File: config.mk
export PLATFORM = ihp-sg13g2
export DESIGN_NAME = instruction_fetch
export DESIGN_NICKNAME = d
export VERILOG_FILES = /design/src/rtl/pipeline_pkg.sv /design/src/rtl/fetch_buffer.sv /design/src/rtl/instruction_fetch.sv
export SDC_FILE = /design/constraint.sdc
export NUM_CORES = 1
export LEC_CHECK = 0
export BUFFER_PORTS_ARGS = -buffer_cell sg13g2_buf_2
export CAP_MARGIN = 20
export CORE_MARGIN = 20
export CORE_UTILIZATION = 54
export DETAILED_ROUTE_END_ITERATION = 8
export PLACE_DENSITY_LB_ADDON = 0.1
export SLEW_MARGIN = 20
export SYNTH_ARGS = -nofsm -noshare
export SYNTH_HDL_FRONTEND = slang
export SYNTH_HIERARCHICAL = 1
export SYNTH_SLANG_ARGS = --single-unit
File: constraint.sdc
create_clock -name clk -period 2 [get_ports clk]
set_clock_uncertainty 0.1 [all_clocks]
set_input_delay 0.4 -clock clk [delete_from_list [all_inputs] [get_ports clk]]
set_output_delay 0.4 -clock clk [all_outputs]
set_load 0.005 [all_outputs]
File: src/rtl/pipeline_pkg.sv
// Shared pipeline constants: reset/bubble values, fetch FSM encoding and
// the base opcodes that the decode stage also keys on.
package pipeline_pkg;

  localparam logic [31:0] RESET_PC_DEF  = 32'h0000_0000;
  localparam logic [31:0] NOP_INSTR_DEF = 32'h0000_0013;  // addi x0,x0,0

  typedef enum logic {
    FETCH = 1'b0,  // request outstanding to the I-cache, buffer empty
    HOLD  = 1'b1   // word at PC_r parked in the fetch buffer, no request
  } fetch_state_e;

  localparam logic [6:0] OPC_LUI    = 7'b0110111;
  localparam logic [6:0] OPC_AUIPC  = 7'b0010111;
  localparam logic [6:0] OPC_JAL    = 7'b1101111;
  localparam logic [6:0] OPC_JALR   = 7'b1100111;
  localparam logic [6:0] OPC_BRANCH = 7'b1100011;
  localparam logic [6:0] OPC_LOAD   = 7'b0000011;
  localparam logic [6:0] OPC_STORE  = 7'b0100011;
  localparam logic [6:0] OPC_OP_IMM = 7'b0010011;
  localparam logic [6:0] OPC_OP     = 7'b0110011;

endpackage

File: src/rtl/fetch_buffer.sv
// One-entry word buffer with valid flag; clear takes priority over load.
module fetch_buffer #(
  parameter int DATA_W = 32
) (
  input  logic              clk,
  input  logic              rst,
  input  logic              load,
  input  logic              clear,
  input  logic [DATA_W-1:0] din,
  output logic [DATA_W-1:0] dout,
  output logic              valid
);

  // Valid flag is control state and is reset; the data word is not.
  always_ff @(posedge clk) begin
    if (rst)        valid <= 1'b0;
    else if (clear) valid <= 1'b0;
    else if (load)  valid <= 1'b1;
  end

  // Capture the word whenever a load is requested.
  always_ff @(posedge clk) begin
    if (load && !clear) dout <= din;
  end

endmodule

File: src/rtl/instruction_fetch.sv
// Fetch stage: owns the PC, drives the I-cache read port and fills IF/ID.
// A one-entry buffer parks a returned word while the pipeline is frozen or
// holding, so the word is never requested twice.
module instruction_fetch
  import pipeline_pkg::*;
#(
  parameter logic [31:0] RESET_PC  = RESET_PC_DEF,
  parameter logic [31:0] NOP_INSTR = NOP_INSTR_DEF
) (
  input  logic        clk,
  input  logic        rst,
  input  logic        memory_stall,
  input  logic        PC_src,
  input  logic        IF_flush,
  input  logic        PC_write,
  input  logic [31:0] branch_address,
  input  logic [31:0] IF_DWrite,
  input  logic [31:0] ICACHE_rdata,
  input  logic        ICACHE_stall,
  output logic        ICACHE_ren,
  output logic [29:0] ICACHE_addr,
  output logic [31:0] instruction_1,
  output logic [31:0] PC_1
);

  fetch_state_e state, state_next;
  logic [31:0]  pc_r, pc_d, instr_d, pc1_d;
  logic [31:0]  buf_word, word;
  logic         buf_valid, buf_load, buf_clear, word_avail;

  // Redirect targets are word aligned; the low target bits are dropped.
  logic unused_target_lsbs;
  assign unused_target_lsbs = ^branch_address[1:0];

  fetch_buffer #(.DATA_W(32)) u_fetch_buffer (
    .clk   (clk),
    .rst   (rst),
    .load  (buf_load),
    .clear (buf_clear),
    .din   (word),
    .dout  (buf_word),
    .valid (buf_valid)
  );

  // Cache port is decoded from state so the address cannot move while a
  // request is pending: PC_r only changes when the word has been consumed.
  assign ICACHE_ren  = (state == FETCH);
  assign ICACHE_addr = pc_r[31:2];
  assign word_avail  = buf_valid | (ICACHE_ren & ~ICACHE_stall);
  assign word        = buf_valid ? buf_word : ICACHE_rdata;

  // Fetch state register.
  always_ff @(posedge clk) begin
    if (rst) state <= FETCH;
    else     state <= state_next;
  end

  // Next-state and datapath selection, in priority order:
  // freeze, hazard hold, redirect, sequential issue.
  always_comb begin
    state_next = state;
    buf_load   = 1'b0;
    buf_clear  = 1'b0;
    pc_d       = pc_r;
    instr_d    = instruction_1;
    pc1_d      = PC_1;
    if (memory_stall) begin
      if (state == FETCH && !ICACHE_stall) begin
        buf_load   = 1'b1;
        state_next = HOLD;
      end
    end else if (PC_write) begin
      // Redirect is ignored here: ID re-asserts it once operands are fresh.
      instr_d = IF_DWrite;
      if (word_avail) begin
        buf_load   = 1'b1;
        state_next = HOLD;
      end
    end else if (PC_src) begin
      pc_d       = {branch_address[31:2], 2'b00};
      buf_clear  = 1'b1;
      state_next = FETCH;
      if (IF_flush) begin
        instr_d = NOP_INSTR;
        pc1_d   = pc_r;
      end
    end else if (word_avail) begin
      instr_d    = word;
      pc1_d      = pc_r;
      pc_d       = pc_r + 32'd4;
      buf_clear  = 1'b1;
      state_next = FETCH;
    end
  end

  // ---- IF / ID boundary: PC and IF/ID register ----
  always_ff @(posedge clk) begin
    if (rst) begin
      pc_r          <= RESET_PC;
      instruction_1 <= NOP_INSTR;
      PC_1          <= RESET_PC;
    end else begin
      pc_r          <= pc_d;
      instruction_1 <= instr_d;
      PC_1          <= pc1_d;
    end
  end

endmodule

==> key figures, run 1 <==
Place
  – Hpwl dp: ~23 mm
  – Gpl congestion: ~0.57
  – Port bufs: 193
  – Placement Setup Slack: 0.140 ns

Layout
  – Final Util: 0.737
  – Inserted Diodes: 0
  – Final net count: roughly 1,200
  – Area delta synth->final: 32.9%
  – Share of cells above drive strength 1: 0.231

Floorplanning
  – Die H: approximately 190 um
  – Std-Cell Rows: 39
  – CORE AREA: 22,100 um^2
  – Initial Utilization: 0.555
  – Die width: around 190 um
  – Num ports: ~200
  – Die area: roughly 36,000 um^2
  – Tapcell count: 0

Logic synthesis
  – #FFs+latches synth: 126
  – Unique cell type count in the Yosys netlist: 35
  – Syn avg cell area: about 17 um^2
  – Yosys warns: 4
  – Post-Syn Area: between 10,000 and 15,000 um^2
  – Ys flop type: dfrbpq_1
  – Cell taking the most area after synthesis: dfrbpq_1
  – Ranking of synthesized cells by area: dfrbpq_1 50%, mux2_1 9.7%, nand2_1 5.4%
  – Share of the synthesized area in the top cell type: 0.503
  – Post-synthesis sequential area ratio: 0.503
  – Post-synthesis cell count: 703

Clock network
  – Cts hold-fix bufs: 0
  – Worst skew pair latency: roughly 0.36 ns
  – Post-CTS Setup Bufs: 0
  – CTS tree: done
  – H-tree depth: 5
  – TritonCTS Buffers: 49
  – Worst-path clk slew: around 0.020 ns
  – Clock Sink Count: approximately 130
  – Resize count post-CTS: 0
  – Max clock buf depth: 3
  – Clock Root Buffer: buf_8

Worst setup path
  – CP startpoint kind: flop
  – CP Class: reg -> reg
  – Crit path max fanout: 8
  – Setup crit end kind: flop
  – Req. time, crit path: 2.14 ns
  – Worst path arrival time: around 1.9 ns

Routing
  – Residual DRC: 0
  – Post-DRT Antenna Nets: 0
  – DR WL/cell: between 20 and 30 um
  – Final WL: roughly 30 mm
  – Vias/cell: just under 6
  – Drt first pass iters: 5
  – Via Count: around 6,400
  – DRT iter0 DRCs: roughly 450

Power
  – Power Total: between 0.007 and 0.008 W
  – Standby leakage power: 474 nW
  – Pwr dens: between 400 and 500 nW/um^2
  – Max VDD drop: around 5.6 mV

Timing
  – Relative slew margins: 0.827
  – Max-fanout violation count: 1
  – Setup violators final: 0
  – Worst setup margin: roughly 0.27 ns
  – Min cycle time layout: ~1.7 ns
  – FMAX: ~580 MHz
  – Slew Limit Fails: 0
  – Final Cycle Share: 0.866
  – Least-Margin Pin Slew: 0.434 ns
  – RSZ-0062 raised after global routing: no
  – Final setup TNS: 0 ns
  – Fin. Hold Viols: 0

Hold path
  – Worst hold-check path type: in -> reg

Global routing
  – Pin count of the biggest net entering global routing: 17
  – Grt ovf: 0
  – First-pass GRT wire length: about 45 mm
  – GRT busiest layer: Metal2
  – Global routing usage on Metal2: 0.302
  – GR Util Metal3: 0.153
  – All-Layer GR Usage: 0.110
  – Initial antenna violation count: 0
  – Vias in the first global route: 6,448
  – Metal4 Resource Use GR: 0.00284

Status
  – Status: finished, violations left
  – Violated checks: max-fanout violations

Flow run
  – Max-cap violations: 0
-- cells by family (layout without fill, tap and decap cells) --
kind of cell              after synthesis  after routing  synth area share
and+or+nand+nor                       301            301             0.216
AOI/OAI and AO/OA                     127            127             0.112
DFF                                   126            126             0.503
buffers and inverters                  77            338            0.0651
muxes                                  68             68             0.101
other                                   3            128           0.00177
xor gates and xnor gates                1              1           0.00118
-- area by class of cell --
| cell class | instances | area (um^2) |
|---|---|---|
| Multi-Input combinational cell | 497 | 5290 |
| Clock buffer | 49 | 1500 |
| Clock inverter | 2 | 10.9 |
| Sequential cell | 126 | 6170 |
| Fill cell | 1018 | 5820 |
| Inverter | 12 | 67.1 |
| Tie cell | 128 | 929 |
| Timing Repair Buffer | 275 | 2360 |
-- synth_stat cells, types with 15 or more instances --
| library cell | count |
|---|---|
| nor2b_1 | 32 |
| a21oi_1 | 57 |
| nand4_1 | 15 |
| dfrbpq_1 | 126 |
| nand3_1 | 38 |
| nor2_1 | 27 |
| nor3_1 | 42 |
| nand2_1 | 92 |
| o21ai_1 | 21 |
| buf_1 | 40 |
| mux2_1 | 66 |
| a221oi_1 | 33 |
-- through the flow --
step,hold WS (ns),instance area [um^2],instances
finish,0.148,16300,1089
global route,0.127,16300,1089
CTS,0.124,16300,1089
detailed placement,0.189,14800,1038
global placement,0.185,14800,1038
floorplan,0.182,13200,828
-- path summary, 6_finish.rpt --
kind,startpoint,end,slack (ns),cells past startpoint
max,pc_r[3],pc_r[30],0.27,5
min,branch_address[13],pc_r[13],0.15,3
max reg2reg,pc_r[3],pc_r[30],0.27,5
min reg2reg,PC_1[13],PC_1[13],0.19,2
-- sequential cells by signal, indices dropped and copies added (netlist names) --
| name | cells |
|---|---|
| instruction_1 | 32 |
| u_fetch_buffer/dout | 32 |
| PC_1 | 30 |
| pc_r | 30 |
| state | 1 |
| u_fetch_buffer/valid | 1 |
-- routing by layer --
metal | vias up | routed length, um
Metal4 | 2 | 1390
Metal2 | 2901 | 16500
Metal1 | 3252 | -
Metal3 | 225 | 12100
Metal5 | - | 3
-- power breakdown --
group          switching (W)  internal, W  total, W
logic               0.000328     0.000364  0.000692
registers           0.000116      0.00378   0.00390
clock network       0.000944      0.00237   0.00331
-- cell usage in the layout, fill, tap and decap left out, types with 33 or more instances in the layout --
| cell type | count |
|---|---|
| buf_2 | 198 |
| dfrbpq_1 | 126 |
| tiehi | 126 |
| nand2_1 | 92 |
| buf_1 | 77 |
| mux2_1 | 66 |
| a21oi_1 | 57 |
| nor3_1 | 42 |
| nand3_1 | 38 |
| a221oi_1 | 33 |
| buf_8 | 33 |
-- worst max-delay path: stages, from the launching register on --
cell	delay, ns
dfrbpq_1	0.26
nand4_1	0.24
nor2_1	0.25
nand4_1	0.42
and3_1	0.19
or3_1	0.15
(Power assumes the default switching activity.)
==> run 2: changes to the inputs <==
Settings changed: CORE_UTILIZATION 54 to 49, RECOVER_POWER from default to 100.
Clock period 2 ns to 1.5 ns, I/O delays scaled along.
==> run 2 against run 1 <==
Compared with the run above:
- the flow still finishes with violations (max-fanout violations)
- routed wire length down 3.7%
- power increased by 33%
- combinational power rose by 34%
- register-to-register slack worse by 0.18 ns
- worst setup slack got worse by 0.18 ns
- utilization fell by 6.1 points
- die area grew 8.0%
==> key figures, run 2 (synthesis gave the netlist of run 1 again) <==
Status
  – Status: finished, violations left
  – Violated checks: max-fanout violations

Global routing
  – Initial antenna violation count: 0
  – Vias in the first global route: 6,502
  – First-pass GRT wire length: between 40 and 50 mm
  – Grt ovf: 0
  – All-Layer GR Usage: 0.0987
  – Pin count of the biggest net entering global routing: 17

Timing
  – Setup violators final: 0
  – Slew Limit Fails: 0
  – Min Hold Slack: 0.0186 ns
  – Final Cycle Share: 0.941
  – Worst setup margin: 0.0879 ns
  – FMAX: between 700 and 800 MHz
  – RSZ-0062 raised after global routing: no
  – Least-Margin Pin Slew: between 0.3 and 0.4 ns
  – Max-fanout violation count: 1
  – Relative slew margins: 0.879
  – Fin. Hold Viols: 0
  – Min cycle time layout: 1.41 ns

Layout
  – Final Util: 0.677
  – Commonest cells after routing, fill and taps aside: 189 x buf_1, 126 x dfrbpq_1, 126 x tiehi
  – Area delta synth->final: 34.8%
  – Largest registers: instruction_1 (32), u_fetch_buffer/dout (32)
  – Final non-filler cell total: ~1,100
  – Commonest non-fill, non-tap cell in the layout: buf_1
  – Inserted Diodes: 0
  – Share of cells above drive strength 1: 0.157
  – Final net count: about 1,200

Flow run
  – Max-cap violations: 0

Routing
  – Drt first pass iters: 5
  – Via Count: between 6,000 and 7,000
  – Vias/cell: roughly 5.5
  – DRT iter0 DRCs: around 330
  – DR WL/cell: approximately 26 um
  – Residual DRC: 0
  – Post-DRT Antenna Nets: 0
  – Final WL: approximately 29 mm

Floorplanning
  – Die H: between 150 and 200 um
  – Num ports: a little under 200
  – Tapcell count: 0
  – Die area: approximately 40,000 um^2
  – Die width: roughly 200 um
  – CORE AREA: 24,500 um^2
  – Std-Cell Rows: between 40 and 50
  – Initial Utilization: 0.502

Clock network
  – Worst skew pair latency: around 0.37 ns
  – Worst-path clk slew: roughly 0.03 ns
  – Max clock buf depth: 3
  – TritonCTS Buffers: 49
  – Clock Root Buffer: buf_8
  – Resize count post-CTS: 0
  – CTS tree: done
  – Clock Sink Count: 126
  – H-tree depth: 5
  – Cts hold-fix bufs: 0
  – Post-CTS Setup Bufs: 0

Place
  – Dpl cells: around 1,100
  – Gpl congestion: just under 0.6
  – Port bufs: 193
  – Placement Setup Slack: -0.00959 ns
  – Hpwl dp: 23.0 mm

Worst setup path
  – Reg2Reg Depth: 6
  – CP Class: reg -> reg
  – Crit path max fanout: 6
  – R2r setup slk: approximately 0.088 ns
  – Setup crit end kind: flop
  – Worst R2R End: pc_r[30]
  – Reg-to-Reg Start: pc_r[15]
  – Req. time, crit path: roughly 1.7 ns
  – CP startpoint kind: flop
  – Worst path arrival time: roughly 1.6 ns

Hold path
  – Worst hold-check path type: in -> reg
  – Worst Hold Path Cells: 3
  – Worst Hold Endpoint: pc_r[27]
  – Hold Path Origin: branch_address[27]

Power
  – Max VDD drop: ~5.3 mV
  – Pwr dens: 637 nW/um^2
  – Standby leakage power: 590 nW
==> run 2: worst max-delay path by stage <==
| stage | startpoint | end | slack (ns) | cells after the start |
|---|---|---|---|---|
| 2_1_floorplan | PC_write | u_fetch_buffer/dout[10] | 0.009 | 11 |
| 3_3_place_gp | PC_src | u_fetch_buffer/dout[31] | 0.02 | 7 |
| 3_5_place_dp | PC_src | u_fetch_buffer/dout[31] | -0.01 | 7 |
| 4_1_cts | pc_r[15] | pc_r[30] | 0.02 | 5 |
| 5_1_grt | u_fetch_buffer/valid | instruction_1[6] | 0.005 | 8 |
| 6_report | pc_r[15] | pc_r[30] | 0.09 | 6 |
==> run 2: layout make-up <==
cell class	instances	area (um^2)
Timing Repair Buffer	313	2590
Clock buffer	49	1500
Inverter	12	67.1
Clock inverter	2	10.9
Multi-Input combinational cell	497	5290
Fill cell	1281	7910
Tie cell	128	929
Sequential cell	126	6170
==> run 2: power by group <==
group          switching [W]  internal, W
Combinational       0.000433     0.000497
Clock                0.00128      0.00316
Sequential          0.000137      0.00504
Total                0.00185      0.00870
==> run 2: per-layer routing <==
metal / up-vias / part of all wire / routed length (um) / track usage
Metal3: 116 / 0.45 / 13000 / 0.158
Metal1: 3320 / - / - / -
Metal2: 2742 / 0.53 / 15200 / 0.247
Metal4: 4 / 0.023 / 659 / 0
Metal5: - / 0.00073 / 21 / 0
==> run 2: per-stage QoR <==
step,TNS (ns),instance area [um^2],power [W]
after floorplan,0,13200,0.00582
after global placement,0,15200,0.00615
after detailed placement,-0.0172,15200,0.00618
after CTS,0,16700,0.0106
after global routing,0,16600,0.0109
final,0,16600,0.0106
==> run 2: worst max-delay path, stage by stage (launching register included) <==
cell,delay [ns]
dfrbpq_1,0.26
and2_1,0.17
and4_1,0.22
nand4_1,0.11
buf_1,0.14
nor4_1,0.16
or3_1,0.13
